Note: the PDK is modified. The flow below ran on ASAP7 with modified .lib files, in which the cells' delays, pin capacitances and power were randomly rescaled. The results are therefore not those of the original ASAP7. The other PDK files (.lef, .gds, wire RC) are unchanged.

--- src/rtl/conf_int_mul_pkg.sv ---
// Shared types and helpers for the configurable-precision pipelined multiplier.
package conf_int_mul_pkg;

    // Operand width the stage record is laid out for; the top-level default follows it.
    localparam int CIM_DPW  = 32;
    localparam int CIM_ACCW = 2 * CIM_DPW;

    // One pipeline slot: the op travels with its mode, its multiplicand, the
    // multiplier bits not yet consumed (low slice first) and the running sum.
    typedef struct packed {
        logic                valid;
        logic                acc_mode;
        logic [CIM_DPW-1:0]  a;
        logic [CIM_DPW-1:0]  b_remaining;
        logic [CIM_ACCW-1:0] acc;
    } mul_stage_t;

    // Width of the multiplier slice consumed by each stage.
    function automatic int cim_slice_width(input int dpw, input int stages);
        return dpw / stages;
    endfunction

    // Approximate-mode mask: keep the top op_bits of a dpw-bit operand, clear the rest.
    function automatic logic [CIM_DPW-1:0] apx_mask(input int dpw, input int op_bits);
        logic [CIM_DPW-1:0] m;
        m = {CIM_DPW{1'b0}};
        for (int i = 0; i < CIM_DPW; i++) begin
            if ((i >= dpw - op_bits) && (i < dpw)) begin
                m[i] = 1'b1;
            end else begin
                m[i] = 1'b0;
            end
        end
        return m;
    endfunction

endpackage

--- src/rtl/conf_int_mul_pipe_pp_stage.sv ---
// One partial-product step: acc_out = acc_in + sext(a) * slice << SHIFT.
// The top slice carries the multiplier sign; lower slices are plain magnitudes.
module conf_int_mul_pp_stage #(
    parameter int DW           = 32,
    parameter int SW           = 8,
    parameter int SHIFT        = 0,
    parameter bit IS_TOP_SLICE = 1'b0
) (
    input  logic [DW-1:0]   a,
    input  logic [SW-1:0]   b_slice,
    input  logic [2*DW-1:0] acc_in,
    output logic [2*DW-1:0] acc_out
);

    logic [2*DW-1:0] a_ext_s;
    logic [2*DW-1:0] slice_ext_s;
    logic [2*DW-1:0] pp_s;

    // Extend both factors to accumulator width; modular product is exact in 2*DW bits.
    always_comb begin
        a_ext_s = {{DW{a[DW-1]}}, a};
        if (IS_TOP_SLICE) begin
            slice_ext_s = {{(2*DW-SW){b_slice[SW-1]}}, b_slice};
        end else begin
            slice_ext_s = {{(2*DW-SW){1'b0}}, b_slice};
        end
        pp_s    = a_ext_s * slice_ext_s;
        acc_out = acc_in + (pp_s << SHIFT);
    end

endmodule

--- src/rtl/conf_int_mul_pipe.sv ---
// Pipelined signed multiplier with per-op accurate/approximate precision and
// valid/ready handshakes. One multiplier slice is folded in per stage; a single
// global enable stalls the whole pipe when the output slot is full and not taken.
module conf_int_mul_pipe
    import conf_int_mul_pkg::*;
#(
    parameter int DATA_PATH_BITWIDTH = CIM_DPW,
    parameter int OP_BITWIDTH        = 28,
    parameter int NUM_STAGES         = 4
) (
    input  logic                            clk,
    input  logic                            racc,
    input  logic                            in_valid,
    output logic                            in_ready,
    input  logic                            acc_mode,
    input  logic [DATA_PATH_BITWIDTH-1:0]   a,
    input  logic [DATA_PATH_BITWIDTH-1:0]   b,
    output logic                            out_valid,
    input  logic                            out_ready,
    output logic [2*DATA_PATH_BITWIDTH-1:0] d,
    output logic                            busy
);

    localparam int              DW   = DATA_PATH_BITWIDTH;
    localparam int              SW   = cim_slice_width(DW, NUM_STAGES);
    localparam logic [DW-1:0]   MASK = apx_mask(DW, OP_BITWIDTH);

    mul_stage_t                     stage_in_s [NUM_STAGES];
    mul_stage_t                     stage_d    [NUM_STAGES];
    mul_stage_t                     stage_q    [NUM_STAGES];
    logic [NUM_STAGES-1:0][2*DW-1:0] acc_out_s;
    logic                           en_s;

    // Pipe advances whenever the last slot is empty or being drained.
    always_comb begin
        en_s     = !stage_q[NUM_STAGES-1].valid || out_ready;
        in_ready = en_s;
    end

    // Stage inputs: conditioned operands into stage 0, previous slot elsewhere.
    always_comb begin
        stage_in_s[0]          = '0;
        stage_in_s[0].valid    = in_valid;
        stage_in_s[0].acc_mode = acc_mode;
        if (acc_mode) begin
            stage_in_s[0].a           = a;
            stage_in_s[0].b_remaining = b;
        end else begin
            stage_in_s[0].a           = a & MASK;
            stage_in_s[0].b_remaining = b & MASK;
        end
        for (int s = 1; s < NUM_STAGES; s++) begin
            stage_in_s[s] = stage_q[s-1];
        end
    end

    for (genvar g = 0; g < NUM_STAGES; g++) begin : g_stage
        conf_int_mul_pp_stage #(
            .DW          (DW),
            .SW          (SW),
            .SHIFT       (g * SW),
            .IS_TOP_SLICE(g == NUM_STAGES - 1)
        ) u_pp (
            .a      (stage_in_s[g].a),
            .b_slice(stage_in_s[g].b_remaining[SW-1:0]),
            .acc_in (stage_in_s[g].acc),
            .acc_out(acc_out_s[g])
        );
    end

    // Next slot contents: advance with the new partial sum, or hold on stall.
    always_comb begin
        for (int s = 0; s < NUM_STAGES; s++) begin
            if (en_s) begin
                stage_d[s].valid       = stage_in_s[s].valid;
                stage_d[s].acc_mode    = stage_in_s[s].acc_mode;
                stage_d[s].a           = stage_in_s[s].a;
                stage_d[s].b_remaining = stage_in_s[s].b_remaining >> SW;
                stage_d[s].acc         = acc_out_s[s];
            end else begin
                stage_d[s] = stage_q[s];
            end
        end
    end

    // Slot registers; reset empties the pipe and clears all data.
    always_ff @(posedge clk) begin
        if (!racc) begin
            for (int s = 0; s < NUM_STAGES; s++) begin
                stage_q[s] <= '0;
            end
        end else begin
            for (int s = 0; s < NUM_STAGES; s++) begin
                stage_q[s] <= stage_d[s];
            end
        end
    end

    // Result comes straight from the last slot; busy is any slot occupied.
    always_comb begin
        out_valid = stage_q[NUM_STAGES-1].valid;
        d         = stage_q[NUM_STAGES-1].acc;
        busy      = 1'b0;
        for (int s = 0; s < NUM_STAGES; s++) begin
            busy = busy | stage_q[s].valid;
        end
    end

endmodule

--- config.mk ---
export PLATFORM = asap7
export DESIGN_NAME = conf_int_mul_pipe
export DESIGN_NICKNAME = d
export VERILOG_FILES = /design/src/rtl/conf_int_mul_pkg.sv /design/src/rtl/conf_int_mul_pipe_pp_stage.sv /design/src/rtl/conf_int_mul_pipe.sv
export SDC_FILE = /design/constraint.sdc
export NUM_CORES = 2
export LEC_CHECK = 0
export BUFFER_PORTS_ARGS = -buffer_cell BUFx2_ASAP7_75t_R
export CORE_ASPECT_RATIO = 1.5
export CORE_MARGIN = 1.5
export CORE_UTILIZATION = 50
export CORNER = TC
export CTS_CLUSTER_DIAMETER = 8
export DETAILED_ROUTE_END_ITERATION = 7
export HOLD_SLACK_MARGIN = 15.0
export PLACE_DENSITY = 0.68
export SLEW_MARGIN = 20
export SYNTH_ARGS = -nofsm -noshare
export SYNTH_HDL_FRONTEND = slang
export SYNTH_HIERARCHICAL = 1
export SYNTH_MINIMUM_KEEP_SIZE = 0
export SYNTH_SLANG_ARGS = --single-unit
export TC_NLDM_LIB_FILES = /design/modified/asap7sc7p5t_AO_RVT_TT_nldm_211120.lib /design/modified/asap7sc7p5t_INVBUF_RVT_TT_nldm_220122.lib /design/modified/asap7sc7p5t_OA_RVT_TT_nldm_211120.lib /design/modified/asap7sc7p5t_SIMPLE_RVT_TT_nldm_211120.lib /design/modified/asap7sc7p5t_SEQ_RVT_TT_nldm_220123.lib
--- constraint.sdc ---
# times in ps, capacitances in fF
create_clock -name clk -period 3020 [get_ports clk]
set_input_delay 151 -clock clk [delete_from_list [all_inputs] [get_ports clk]]
set_output_delay 151 -clock clk [all_outputs]
set_load 2 [all_outputs]
--- asap7_excerpts/config.mk ---
# From asap7/config.mk (excerpt)
# The design's config.mk overrides what is set with ?=.
export DONT_USE_CELLS          = *x1p*_ASAP7* *xp*_ASAP7*
export DONT_USE_CELLS          += SDF* ICG*
export PLACE_DENSITY ?= 0.60
export MIN_ROUTING_LAYER       ?= M2
export MIN_CLK_ROUTING_LAYER   ?= M4
export MAX_ROUTING_LAYER       ?= M7
--- asap7_excerpts/tech.lef ---
# From asap7/lef/asap7_tech_1x_201209.lef (excerpt)
LAYER M2
  TYPE ROUTING ;
  DIRECTION HORIZONTAL ;
  WIDTH 0.018 ;
  PITCH 0.045 0.036 ;
END M2
LAYER M3
  TYPE ROUTING ;
  DIRECTION VERTICAL ;
  PITCH 0.036 ;
  WIDTH 0.018 ;
END M3
LAYER M4
  TYPE ROUTING ;
  DIRECTION HORIZONTAL ;
  PITCH 0.048 ;
  WIDTH 0.024 ;
END M4
LAYER M5
  TYPE ROUTING ;
  DIRECTION VERTICAL ;
  PITCH 0.048 ;
  WIDTH 0.024 ;
END M5
LAYER M6
  TYPE ROUTING ;
  DIRECTION HORIZONTAL ;
  PITCH 0.064 ;
  WIDTH 0.032 ;
END M6
LAYER M7
  TYPE ROUTING ;
  DIRECTION VERTICAL ;
  PITCH 0.064 ;
  WIDTH 0.032 ;
  TYPE ROUTING ;
  DIRECTION VERTICAL ;
END M7
# From asap7/lef/asap7sc7p5t_28_R_1x_220121a.lef (excerpt)
SITE asap7sc7p5t
  CLASS CORE ;
  SIZE 0.054 BY 0.270 ;
END asap7sc7p5t
--- asap7_excerpts/setRC.tcl ---
# From asap7/setRC.tcl (excerpt)
# Resistance in kohm and capacitance in fF, per um of wire. Final timing uses extracted values instead.
set_layer_rc -layer M2 -resistance 4.62311E-02 -capacitance 1.84542E-01
set_layer_rc -layer M3 -resistance 3.63251E-02 -capacitance 1.53955E-01
set_layer_rc -layer M4 -resistance 2.03083E-02 -capacitance 1.89434E-01
set_layer_rc -layer M5 -resistance 1.93005E-02 -capacitance 1.71593E-01
set_layer_rc -layer M6 -resistance 1.18619E-02 -capacitance 1.76146E-01
set_layer_rc -layer M7 -resistance 1.25311E-02 -capacitance 1.47030E-01
set_wire_rc -signal -resistance 3.23151E-02 -capacitance 1.73323E-01
set_wire_rc -clock -resistance 5.13971E-02 -capacitance 1.44549E-01
--- asap7_excerpts/modified/cells.lib ---
/* modified .lib: these are not the original PDK's values */
/* An excerpt, not the whole library; the values are the modified ones that the flow read. It holds,
   for a selection of cell families, the type with the most instances after synthesis. Some cells of
   the worst setup path after synthesis are included. Some of that path's arcs have their delay
   table, with only the index points near the path's slews and loads. Where several tables fit an
   arc's edges, the slowest sets its delay; tables that set no delay on this path are left out. The
   other tables are samples, cut to their first index points. Units and nominal conditions, the same
   in each file, are given once. Other cells, attributes and tables are omitted. */
/* /design/modified/asap7sc7p5t_AO_RVT_TT_nldm_211120.lib (modified) */
library (asap7sc7p5t_AO_RVT_TT_nldm_211120) {
  delay_model : table_lookup;
  capacitive_load_unit (1,ff);
  leakage_power_unit : "1pW";
  time_unit : "1ps";
  voltage_unit : "1V";
  input_threshold_pct_fall : 50;
  input_threshold_pct_rise : 50;
  nom_voltage : 0.7;
  output_threshold_pct_fall : 50;
  output_threshold_pct_rise : 50;
  slew_lower_threshold_pct_fall : 10;
  slew_lower_threshold_pct_rise : 10;
  slew_upper_threshold_pct_fall : 90;
  slew_upper_threshold_pct_rise : 90;
  lu_table_template (delay_template_7x7_x1) {
    variable_1 : input_net_transition;
    variable_2 : total_output_net_capacitance;
  }
  cell (AOI21x1_ASAP7_75t_R) {
    area : 0.11664;
    leakage_power () {
      value : 278.04;
    }
    pin (Y) {
      direction : output;
      function : "(!A1 * !B) + (!A2 * !B)";
      max_capacitance : 23.04;
      timing () {
        related_pin : "A2";
        timing_sense : negative_unate;
        timing_type : combinational;
        cell_fall (delay_template_7x7_x1) {
          index_1 ("10, 20, 40, 80");
          index_2 ("0.36, 0.72");
          values ( \
            "6.56222, 7.49038", \
            "8.03721, 9.10087", \
            "10.1769, 11.5211", \
            "12.983, 14.7492" \
          );
        }
      }
    }
    pin (A1) {
      direction : input;
      capacitance : 1.26827;
      rise_capacitance : 1.25267;
      fall_capacitance : 1.26827;
    }
    pin (A2) {
      direction : input;
      capacitance : 1.09815;
      rise_capacitance : 1.09815;
      fall_capacitance : 1.09721;
    }
    pin (B) {
      direction : input;
      capacitance : 1.29318;
      rise_capacitance : 1.29318;
      fall_capacitance : 1.29094;
    }
  }
}
/* /design/modified/asap7sc7p5t_INVBUF_RVT_TT_nldm_220122.lib (modified) */
library (asap7sc7p5t_INVBUF_RVT_TT_nldm_211120) {
  lu_table_template (delay_template_7x7_x1) {
    variable_1 : input_net_transition;
    variable_2 : total_output_net_capacitance;
  }
  cell (BUFx2_ASAP7_75t_R) {
    area : 0.0729;
    leakage_power () {
      value : 236.017;
    }
    pin (Y) {
      direction : output;
      function : "A";
      max_capacitance : 92.16;
      timing () {
        related_pin : "A";
        timing_sense : positive_unate;
        timing_type : combinational;
        cell_rise (delay_template_7x7_x1) {
          index_1 ("5, 10, 20, 40");
          index_2 ("2.88, 5.76, 11.52");
          values ( \
            "17.6254, 22.8257, 32.7814", \
            "19.112, 24.4076, 34.304", \
            "21.9429, 27.1202, 37.0143", \
            "26.6944, 31.9257, 41.8621" \
          );
        }
      }
    }
    pin (A) {
      direction : input;
      capacitance : 0.523593;
      rise_capacitance : 0.523593;
      fall_capacitance : 0.523545;
    }
  }
  cell (INVx1_ASAP7_75t_R) {
    area : 0.04374;
    leakage_power () {
      value : 73.1571;
    }
    pin (Y) {
      direction : output;
      function : "!A";
      max_capacitance : 46.08;
      timing () {
        related_pin : "A";
        timing_sense : negative_unate;
        timing_type : combinational;
        cell_rise (delay_template_7x7_x1) {
          index_1 ("10, 20, 40");
          index_2 ("1.44, 2.88");
          values ( \
            "11.7321, 17.486", \
            "15.4213, 21.3762", \
            "20.9056, 28.5185" \
          );
        }
      }
    }
    pin (A) {
      direction : input;
      capacitance : 0.712917;
      rise_capacitance : 0.712917;
      fall_capacitance : 0.712594;
    }
  }
}
/* /design/modified/asap7sc7p5t_OA_RVT_TT_nldm_211120.lib (modified) */
library (asap7sc7p5t_OA_RVT_TT_nldm_211120) {
  lu_table_template (delay_template_7x7_x1) {
    variable_1 : input_net_transition;
    variable_2 : total_output_net_capacitance;
  }
  cell (OA31x2_ASAP7_75t_R) {
    area : 0.2187;
    pin (Y) {
      direction : output;
      function : "(A1 * B1) + (A2 * B1) + (A3 * B1)";
      max_capacitance : 92.16;
      timing () {
        related_pin : "A1";
        timing_sense : positive_unate;
        timing_type : combinational;
        cell_fall (delay_template_7x7_x1) {
          index_1 ("10, 20");
          index_2 ("1.44, 2.88, 5.76");
          values ( \
            "31.6731, 36.0666, 43.2764", \
            "34.1915, 38.5719, 45.787" \
          );
        }
      }
    }
    pin (A1) {
      direction : input;
      capacitance : 0.943479;
      rise_capacitance : 0.926152;
      fall_capacitance : 0.943479;
    }
    pin (A2) {
      direction : input;
      capacitance : 0.948359;
      rise_capacitance : 0.932768;
      fall_capacitance : 0.948359;
    }
    pin (A3) {
      direction : input;
      capacitance : 1.13809;
      rise_capacitance : 1.13809;
      fall_capacitance : 1.13652;
    }
    pin (B1) {
      direction : input;
      capacitance : 0.536926;
      rise_capacitance : 0.536926;
      fall_capacitance : 0.528632;
    }
  }
  cell (OAI21x1_ASAP7_75t_R) {
    area : 0.11664;
    leakage_power () {
      value : 332.001;
    }
    pin (Y) {
      direction : output;
      function : "(!A1 * !A2) + (!B)";
      max_capacitance : 46.08;
    }
    pin (A1) {
      direction : input;
      capacitance : 1.19027;
      rise_capacitance : 1.19027;
      fall_capacitance : 1.17384;
    }
    pin (A2) {
      direction : input;
      capacitance : 1.01917;
      rise_capacitance : 1.01917;
      fall_capacitance : 1.01909;
    }
    pin (B) {
      direction : input;
      capacitance : 1.33824;
      rise_capacitance : 1.33595;
      fall_capacitance : 1.33824;
    }
  }
}
/* /design/modified/asap7sc7p5t_SIMPLE_RVT_TT_nldm_211120.lib (modified) */
library (asap7sc7p5t_SIMPLE_RVT_TT_nldm_211120) {
  lu_table_template (delay_template_7x7_x1) {
    variable_1 : input_net_transition;
    variable_2 : total_output_net_capacitance;
  }
  power_lut_template (power_template_7x7_x1) {
    variable_1 : input_transition_time;
    variable_2 : total_output_net_capacitance;
  }
  cell (AND2x2_ASAP7_75t_R) {
    area : 0.08748;
    leakage_power () {
      value : 172.254;
    }
    pin (Y) {
      direction : output;
      function : "(A * B)";
      max_capacitance : 92.16;
      timing () {
        related_pin : "A";
        timing_sense : positive_unate;
        timing_type : combinational;
        cell_rise (delay_template_7x7_x1) {
          index_1 ("10, 20, 40");
          index_2 ("1.44, 2.88");
          values ( \
            "20.6363, 24.2075", \
            "22.944, 26.5091", \
            "26.7385, 30.3632" \
          );
        }
      }
      internal_power () {
        related_pin : "B";
        rise_power (power_template_7x7_x1) {
          index_1 ("5, 10");
          index_2 ("1.44, 2.88");
          values ( \
            "0.0910504, 0.0951725", \
            "0.0892918, 0.0933686" \
          );
        }
      }
    }
    pin (A) {
      direction : input;
      capacitance : 0.536492;
      rise_capacitance : 0.536492;
      fall_capacitance : 0.521814;
    }
    pin (B) {
      direction : input;
      capacitance : 0.584217;
      rise_capacitance : 0.583888;
      fall_capacitance : 0.584217;
    }
  }
  cell (FAx1_ASAP7_75t_R) {
    area : 0.20412;
    leakage_power () {
      value : 256.749;
    }
    pin (CON) {
      direction : output;
      function : "(!A * !B) + (!A * !CI) + (!B * !CI)";
      max_capacitance : 46.08;
      internal_power () {
        related_pin : "CI";
        when : "(!A * B)";
        rise_power (power_template_7x7_x1) {
          index_1 ("5, 10, 20");
          index_2 ("0.72, 1.44, 2.88");
          values ( \
            "0.17274, 0.173411, 0.174047", \
            "0.171519, 0.172109, 0.17289", \
            "0.16779, 0.169581, 0.170689" \
          );
        }
      }
    }
    pin (SN) {
      direction : output;
      function : "(A * B * !CI) + (A * !B * CI) + (!A * B * CI) + (!A * !B * !CI)";
      max_capacitance : 46.08;
      timing () {
        related_pin : "B";
        timing_sense : non_unate;
        timing_type : combinational;
        cell_fall (delay_template_7x7_x1) {
          index_1 ("10, 20, 40");
          index_2 ("0.72, 1.44");
          values ( \
            "38.9572, 52.9818", \
            "41.9743, 56.2059", \
            "48.3102, 62.3355" \
          );
        }
      }
    }
    pin (A) {
      direction : input;
      capacitance : 2.33851;
      rise_capacitance : 2.33381;
      fall_capacitance : 2.33851;
    }
    pin (B) {
      direction : input;
      capacitance : 2.55579;
      rise_capacitance : 2.5547;
      fall_capacitance : 2.55579;
    }
    pin (CI) {
      direction : input;
      capacitance : 1.91291;
      rise_capacitance : 1.91014;
      fall_capacitance : 1.91291;
    }
  }
  cell (NAND2x1_ASAP7_75t_R) {
    area : 0.08748;
    leakage_power () {
      value : 216.228;
    }
    pin (Y) {
      direction : output;
      function : "(!A) + (!B)";
      max_capacitance : 46.08;
    }
    pin (A) {
      direction : input;
      capacitance : 0.92087;
      rise_capacitance : 0.92087;
      fall_capacitance : 0.887193;
    }
    pin (B) {
      direction : input;
      capacitance : 0.921008;
      rise_capacitance : 0.919624;
      fall_capacitance : 0.921008;
    }
  }
  cell (NAND3x1_ASAP7_75t_R) {
    area : 0.16038;
    pin (Y) {
      direction : output;
      function : "(!A) + (!B) + (!C)";
      max_capacitance : 46.08;
      timing () {
        related_pin : "B";
        timing_sense : negative_unate;
        timing_type : combinational;
        cell_rise (delay_template_7x7_x1) {
          index_1 ("5, 10, 20");
          index_2 ("1.44, 2.88");
          values ( \
            "17.4607, 24.134", \
            "19.3717, 26.0884", \
            "23.4806, 30.1588" \
          );
        }
      }
    }
    pin (A) {
      direction : input;
      capacitance : 1.20303;
      rise_capacitance : 1.20202;
      fall_capacitance : 1.20303;
    }
    pin (B) {
      direction : input;
      capacitance : 1.17211;
      rise_capacitance : 1.17211;
      fall_capacitance : 1.12267;
    }
    pin (C) {
      direction : input;
      capacitance : 1.12344;
      rise_capacitance : 1.12344;
      fall_capacitance : 1.06933;
    }
  }
  cell (NOR2x1_ASAP7_75t_R) {
    area : 0.08748;
    leakage_power () {
      value : 139.507;
    }
    pin (Y) {
      direction : output;
      function : "(!A * !B)";
      max_capacitance : 46.08;
      timing () {
        related_pin : "A";
        timing_sense : negative_unate;
        timing_type : combinational;
        cell_rise (delay_template_7x7_x1) {
          index_1 ("5, 10, 20");
          index_2 ("0.72, 1.44, 2.88");
          values ( \
            "7.97669, 10.388, 15.1384", \
            "9.26898, 11.6994, 16.4744", \
            "11.3208, 14.0251, 18.8258" \
          );
        }
      }
    }
    pin (A) {
      direction : input;
      capacitance : 1.08147;
      rise_capacitance : 1.04084;
      fall_capacitance : 1.08147;
    }
    pin (B) {
      direction : input;
      capacitance : 1.09855;
      rise_capacitance : 1.09855;
      fall_capacitance : 1.09589;
    }
  }
  cell (OR3x1_ASAP7_75t_R) {
    area : 0.08748;
    leakage_power () {
      value : 132.374;
    }
    pin (Y) {
      direction : output;
      function : "(A) + (B) + (C)";
      max_capacitance : 46.08;
      timing () {
        related_pin : "C";
        timing_sense : positive_unate;
        timing_type : combinational;
        cell_fall (delay_template_7x7_x1) {
          index_1 ("20, 40");
          index_2 ("0.72, 1.44, 2.88, 5.76");
          values ( \
            "27.7346, 30.9313, 36.2051, 45.3686", \
            "31.0169, 34.2451, 39.5553, 48.693" \
          );
        }
      }
    }
    pin (A) {
      direction : input;
      capacitance : 0.786707;
      rise_capacitance : 0.786707;
      fall_capacitance : 0.783918;
    }
    pin (B) {
      direction : input;
      capacitance : 0.735572;
      rise_capacitance : 0.720518;
      fall_capacitance : 0.735572;
    }
    pin (C) {
      direction : input;
      capacitance : 0.735953;
      rise_capacitance : 0.719494;
      fall_capacitance : 0.735953;
    }
  }
  cell (TIELOx1_ASAP7_75t_R) {
    area : 0.04374;
    leakage_power () {
      value : 1.85426;
    }
    pin (L) {
      direction : output;
      function : "0";
    }
  }
  cell (XNOR2x2_ASAP7_75t_R) {
    area : 0.16038;
    leakage_power () {
      value : 501.458;
    }
    pin (Y) {
      direction : output;
      function : "(A * B) + (!A * !B)";
      max_capacitance : 92.16;
      timing () {
        related_pin : "B";
        timing_sense : negative_unate;
        timing_type : combinational;
        when : "!A";
        cell_rise (delay_template_7x7_x1) {
          index_1 ("5, 10, 20");
          index_2 ("2.88, 5.76, 11.52");
          values ( \
            "34.0237, 40.5109, 53.0016", \
            "35.6592, 42.1478, 54.6219", \
            "38.9096, 45.3996, 57.8759" \
          );
        }
      }
    }
    pin (A) {
      direction : input;
      capacitance : 1.19637;
      rise_capacitance : 1.19112;
      fall_capacitance : 1.19637;
    }
    pin (B) {
      direction : input;
      capacitance : 1.15663;
      rise_capacitance : 1.15663;
      fall_capacitance : 1.028;
    }
  }
}
/* /design/modified/asap7sc7p5t_SEQ_RVT_TT_nldm_220123.lib (modified) */
library (asap7sc7p5t_SEQ_RVT_TT_nldm_220123) {
  lu_table_template (delay_template_7x7) {
    variable_1 : input_net_transition;
    variable_2 : total_output_net_capacitance;
  }
  power_lut_template (passive_power_template_7x1) {
    variable_1 : input_transition_time;
  }
  cell (DFFHQNx1_ASAP7_75t_R) {
    area : 0.2916;
    leakage_power () {
      value : 342.308;
    }
    pin (QN) {
      direction : output;
      function : "IQN";
      max_capacitance : 46.08;
      timing () {
        related_pin : "CLK";
        timing_sense : non_unate;
        timing_type : rising_edge;
        cell_rise (delay_template_7x7) {
          index_1 ("5, 10");
          index_2 ("0.72, 1.44, 2.88");
          values ( \
            "31.4134, 34.6782, 39.9956", \
            "32.5696, 35.8381, 41.1566" \
          );
        }
      }
    }
    pin (CLK) {
      direction : input;
      capacitance : 0.455747;
      rise_capacitance : 0.455488;
      fall_capacitance : 0.455747;
      internal_power () {
        when : "(!D * !QN)";
        fall_power (passive_power_template_7x1) {
          index_1 ("5, 10");
          values ( \
            "0.430378, 0.427804" \
          );
        }
      }
    }
    pin (D) {
      direction : input;
      capacitance : 0.536469;
      rise_capacitance : 0.536469;
      fall_capacitance : 0.533478;
    }
    ff (IQN,IQNN) {
      clocked_on : "CLK";
      next_state : "!D";
    }
  }
}
(results with the modified .lib)
# == Yosys cells after proc, flatten, opt, wreduce, memory -nomap -nowiden ==
# Memories as Yosys holds them, arrays and structs flattened.
# Index checks and enable logic that the tools add are counted.
# Widths: inputs -> output; s select.
# word_totals
out_inout_bits,67
ramBits,520
regBits,0
mem_count,1
inputBits,69
# mem_list
name,words,word_bits,read_ports,rd_clocked_by_memory_dff,wr,line_no,source
stage_q,4,130,4,0,4,conf_int_mul_pipe.sv:30,mul_stage_t stage_q [NUM_STAGES];
# classes
bitwise,7
muxes,11
n_reduce_logical,2
multipliers,4
n_addsub,3
# op_table
operator,count
$mux 130,8
$add 64x64->64,3
$mul 32x9->41,3
$mul 32x8->40,1
$mux 36,1
$or 1x1->1,7
$mux 1,2
$logic_not 1->1,1
$logic_or 1x1->1,1

# == Logic depth before layout (Yosys ltp) ==
# An unclocked memory read counts as a cell.
# logic_depth
ltp_word,5
mapped_depth,33
ltp_nobuf,27

# == Cells and area by module ==
# The synthesis kept the hierarchy.
# by_module_without_submodules
mod,area_per_inst_um2,cells_each,seq_area_each_um2,n_inst
conf_int_mul_pipe,277.166,2139,117.806,1
conf_int_mul_pp_stage at g_stage[0].u_pp,235.627,2188,0.000,1
conf_int_mul_pp_stage at g_stage[2].u_pp,214.647,1999,0.000,1
conf_int_mul_pp_stage at g_stage[1].u_pp,206.744,1935,0.000,1
conf_int_mul_pp_stage at g_stage[3].u_pp,181.783,1717,0.000,1

# == Worst setup path after synthesis ==
# OpenSTA, ideal clock, no wires.
# synth_path
path_kind,input to register
startpoint,input acc_mode
endpoint,memory stage_q[0][63] (netlist name)
path_stages,28
arrival_ps,1165.4
slack_ps,1849.8
n_path_buf,5
cell_sequence,BUFx2 > AND2x2 > BUFx2 > BUFx2 > BUFx2 > AND2x2 > FAx1 > INVx1 > FAx1 > INVx1 > FAx1 > INVx1 > FAx1 > XOR2x2 > AND4x1 > NAND2x1 > OR3x1 > OA21x2 > OA31x2 > XNOR2x2 > BUFx2 > XNOR2x2 > NAND3x1 > NAND3x1 > OA211x2 > OA211x2 > OAI21x1 > AOI21x1
# synth_lines
item,line_no,source
"start, declared",conf_int_mul_pipe.sv:15,"input logic acc_mode,"
"end, declared",conf_int_mul_pipe.sv:30,

# == The excerpt's cells in the synthesized netlist ==
# synth_cell_usage
cell,count,area_um2
INVx1,1751,76.589
AND2x2,1166,102.002
FAx1,755,154.111
BUFx2,558,40.678
XNOR2x2,499,80.030
OAI21x1,490,57.154
NAND2x1,465,40.678
OR3x1,448,39.191
DFFHQNx1,404,117.806
AOI21x1,384,44.790
NOR2x1,172,15.047
OA31x2,36,7.873
NAND3x1,31,4.972
TIELOx1,1,0.044
other types (47),2818,335.005
all cells,9978,1115.968

# == Cell delays on the worst setup path before layout ==
# OpenSTA, ideal clock, no wires.
# synth_path_start
path_kind,input to register
input_arrival_ps,151.0
# synth_arcs
cell,pins,edge_in_out,in_slew_ps,fanout,load_fF,cell_delay_ps
BUFx2,A to Y,rise to rise,0.0,10,5.19,20.2
AND2x2,A to Y,rise to rise,22.8,3,2.06,25.0
BUFx2,A to Y,rise to rise,14.4,10,7.29,28.2
BUFx2,A to Y,rise to rise,30.6,10,5.47,29.1
BUFx2,A to Y,rise to rise,24.0,10,5.36,27.4
AND2x2,A to Y,rise to rise,23.6,1,2.55,26.4
FAx1,B to SN,rise to fall,16.8,1,0.71,40.9
INVx1,A to Y,fall to rise,26.4,1,1.91,19.3
FAx1,CI to SN,rise to fall,23.4,1,0.71,42.7
INVx1,A to Y,fall to rise,27.9,1,2.33,21.7
FAx1,A to SN,rise to fall,27.1,1,0.71,44.6
INVx1,A to Y,fall to rise,28.1,1,2.55,22.8
[... 4 more ...],-,-,-,-,-,-
OR3x1,C to Y,fall to fall,37.0,3,1.85,35.3
OA21x2,A2 to Y,fall to fall,17.6,1,0.94,32.6
OA31x2,A1 to Y,fall to fall,12.0,2,2.21,34.5
XNOR2x2,B to Y,fall to rise,19.9,9,7.06,48.2
BUFx2,A to Y,rise to rise,39.1,10,8.06,35.7
XNOR2x2,B to Y,rise to fall,33.7,3,2.91,48.2
NAND3x1,B to Y,fall to rise,18.3,3,2.54,27.9
NAND3x1,C to Y,rise to fall,39.8,1,0.42,15.0
OA211x2,C to Y,fall to fall,14.4,1,0.42,46.3
OA211x2,C to Y,fall to fall,15.0,1,1.34,49.7
OAI21x1,B to Y,fall to rise,18.9,1,1.10,13.5
AOI21x1,A2 to Y,rise to fall,26.4,1,0.53,9.3
# synth_capture
arrival_ps,1165.4
t_required_ps,3015.2
slack_ps,1849.8

(results with the modified .lib)
==> load_flow_metrics.sql <==
INSERT INTO impl_metrics (metric_group, metric, value, unit) VALUES
('die', 'chipHeight', '60.9', 'um'),
('synthesis', 'ys_seq_area_share', '10.6', '%'),
('timing', 'timing.max_slew.rel_slack', '22.4', '%'),
('pwr', 'power.sequential.fraction', '11.7', '%'),
('cts', 'clk_path_buf_depth', '3', ''),
('die', 'die_area', '0.00253', 'mm2'),
('route', 'detail_route.wl_per_cell', '2.44', 'um'),
('place', 'post-dp-hpwl', '21200', 'um'),
('worst_setup_path', 'worst-endpoint-required', '3084', 'ps'),
('route', 'route.vias.total', '79009', ''),
('route', 'dr.pass1.iters', '4', ''),
('finish', 'largest_register_ff_count', '404', ''),
('route', 'route.detailed.vias_per_inst', '7.69', ''),
('place', 'io_buffer_count', '135', ''),
('timing', 'clock-skew-final', '9.24', 'ps'),
('die', 'die_w', '41.6', 'um'),
('synthesis', 'synthCells', '9978', ''),
('global_routing', 'remaining_global_route_overflow', '0', ''),
('cts', 'buffer_count_from_post_cts_setup_fixing', '0', ''),
('cts', 'clk_sink_count', '404', ''),
('global_routing', 'grt_first_pass_wirelength', '39100', 'um'),
('timing', 'period_minus_slack', '1257', 'ps'),
('timing', 'worstMarginPinSlew', '248', 'ps'),
('synthesis', 'synth_cell_type_count', '61', ''),
('timing', 'setup-violations-final', '0', ''),
('place', 'place_congestion', '0.652', ''),
('finish', 'filler_cell_count', '11814', ''),
('route', 'detail-route-antenna-nets', '0', ''),
('synthesis', 'synth.largest_area_cell', 'FAx1', ''),
('flow_run', 'maxCapViolations', '0', ''),
('finish', 'fin_area', '0.00113', 'mm2'),
('synthesis', 'synthFlopType', 'DFFHQNx1', ''),
('cts', 'clk_transition_reported_paths', '14', 'ps'),
('timing', 'slew_violations', '0', ''),
('route', 'wl_m2', '7940', 'um'),
('die', 'core_area', '0.00222', 'mm2'),
('finish', 'register_name_with_the_most_flops', 'stage_q', ''),
('worst_hold_path', 'worst_hold_path_type', 'flip-flop to flip-flop', ''),
('route', 'drt_wl_total', '25100', 'um'),
('timing', 'totalNegativeSetupSlack', '0', 'ps'),
('pwr', 'share_of_power_burned_in_combinational_logic', '75.2', '%'),
('finish', 'n_antenna_cell', '0', ''),
('timing', 'unrepaired_setup_endpoints_after_global_routing', 'no', ''),
('route', 'drt-initial-drc-count', '1840', ''),
('die', 'row_count', '213', ''),
('route', 'wl_m3', '14700', 'um'),
('global_routing', 'grt_use_total', '11.8', '%'),
('synthesis', 'syn-cell-area', '0.00112', 'mm2'),
('synthesis', 'yosys_warnings', '36', ''),
('die', 'initial_utilization', '50.3', '%'),
('route', 'post-route-drc-count', '0', ''),
('pwr', 'peakVddDrop', '1.00', 'mV'),
('pwr', 'internal-power', '0.742', 'mW'),
('worst_setup_path', 'critPathMaxFanout', '37', ''),
('pwr', 'total_power', '1.66', 'mW'),
('die', 'ios', '136', ''),
('worst_setup_path', 'worst_setup_path_end_kind', 'flip-flop', ''),
('finish', 'drive_gt1_share', '35.0', '%'),
('cts', 'cts-hold-fix-buffers', '0', ''),
('cts', 'clock_tree.htree_level_count', '2', ''),
('status', 'status', 'finished, final reports clean', ''),
('pwr', 'pwr_density_cell', '1480', 'mW/mm2'),
('cts', 'clk-insertion-delay-late', '77', 'ps'),
('finish', 'area.growth.synth_to_final', '0.830', '%'),
('pwr', 'p_sw_share', '55.2', '%'),
('finish', 'layout_top_registers', 'stage_q: 404 flops', ''),
('global_routing', 'number_of_global_route_vias_before_repair', '75123', ''),
('timing', 'clock.fmax', '796', 'MHz'),
('pwr', 'p_leak', '1720', 'nW'),
('synthesis', 'post_synth_main_area_contributors', 'FAx1, DFFHQNx1, AND2x2', ''),
('worst_setup_path', 'crit_type', 'primary input to flip-flop', '');
## area by class of cell
cell class | count | area, um2 | area share (%)
clock buffer | 44 | 17.9 | 1.59
inverter | 1753 | 76.8 | 6.82
multi-input combinational | 7126 | 865 | 76.9
timing repair buffer | 202 | 16.1 | 1.43
tap | 533 | 15.5 | 1.38
clock inverter | 30 | 8.08 | 0.718
tie | 177 | 7.74 | 0.688
sequential | 404 | 118 | 10.5
## path summary, 6_finish.rpt
| kind | startpoint | to | slack (ps) | cells after the start |
|---|---|---|---|---|
| max | acc_mode | stage_q[0][63] | 1763 | 24 |
| min reg2reg | stage_q[0][389] | stage_q[0][519] | 39 | 1 |
| min | stage_q[0][389] | stage_q[0][519] | 39 | 1 |
| max reg2reg | stage_q[0][196] | stage_q[0][319] | 1777 | 25 |
## cells by family after synthesis
| group | synth area share (%) |
|---|---|
| flip-flops | 10.6 |
| XOR/XNOR | 12.3 |
| AO/OA/AOI/OAI | 22.1 |
| AND/OR/NAND/NOR | 26.5 |
| other | 0.00392 |
| buffers and inverters | 11.9 |
| adder cells (fa/ha/maj) | 16.6 |
## synth_stat cells, types with 22 or more instances
cell type and number:
NAND3x1 31, OA211x2 215, AO31x2 46, OA22x2 34, AO32x1 53, AOI211x1 38
AND5x1 41, DFFHQNx1 404, AND2x2 1166, NOR2x1 172, OR3x1 448, MAJx2 240
AOI22x1 22, OR2x2 233, OA31x2 36, NAND2x1 465, XNOR2x2 499, NOR3x1 34
BUFx3 61, OA21x2 246, INVx1 1751, AO211x2 35, OR5x1 34, XOR2x2 335
FAx1 755, AO221x1 49, AO22x1 35, AO21x1 302, AND3x1 326, OAI21x1 490
BUFx6f 41, BUFx4f 32, OR4x1 103, BUFx2 558, AND4x1 162, AOI21x1 384
## critical path: stages
cell and delay [ps]:
BUFx2 23, AND2x2 77, NAND2x1 60, FAx1 83
FAx1 59, INVx1 27, FAx1 48, INVx1 24
FAx1 173, XOR2x2 76, AND4x1 45, NAND2x1 27
OR3x1 38, OA21x2 37, OA31x2 38, XNOR2x2 34
BUFx3 43, XNOR2x2 61, NAND3x1 31, NAND3x1 16
OA211x2 48, OA211x2 50, OAI21x1 14, AOI21x1 12
## cell usage in the layout (no fill, tap or decap), drive strengths merged, types with 303 or more instances in the layout
cell type and count:
AND2 1171, XOR2 337, XNOR2 519, AO21 303
DFFHQN 404, AOI21 384, AND3 329, INV 1764
OR3 449, NAND2 468, OAI21 490, FA 755
## power groups by stage
stage                     logic [mW]  registers, mW  clock network, mW
final                           1.25          0.195              0.218
after global routing            1.30          0.196              0.226
after CTS                       1.23          0.195              0.220
after detailed placement        1.23          0.198                  0
after global placement          1.21          0.198                  0
after floorplan                 1.10          0.191                  0
## per-stage QoR
stage | worst slack, ps | std cells | utilization (%)
after floorplan | 1850 | 10154 | -
after global placement | 1703 | 10193 | 49.6
after detailed placement | 1705 | 10195 | 49.6
after CTS | 1775 | 10269 | 50.7
after global routing | 1735 | 10269 | 50.7
final | 1763 | 10269 | 50.7
## layer usage
| metal | GRT usage [%] | share of wire [%] | vias to the layer above |
|---|---|---|---|
| M1 | - | - | 29921 |
| M2 | 22.8 | 32 | 45103 |
| M3 | 28.9 | 58 | 3597 |
| M4 | 1.27 | 5.7 | 384 |
| M5 | 3.08 | 4.1 | 2 |
| M6 | 0.00245 | 0 | 2 |
| M7 | 0.0696 | 0.072 | - |
Note: power is estimated with default switching activity, not from simulation.
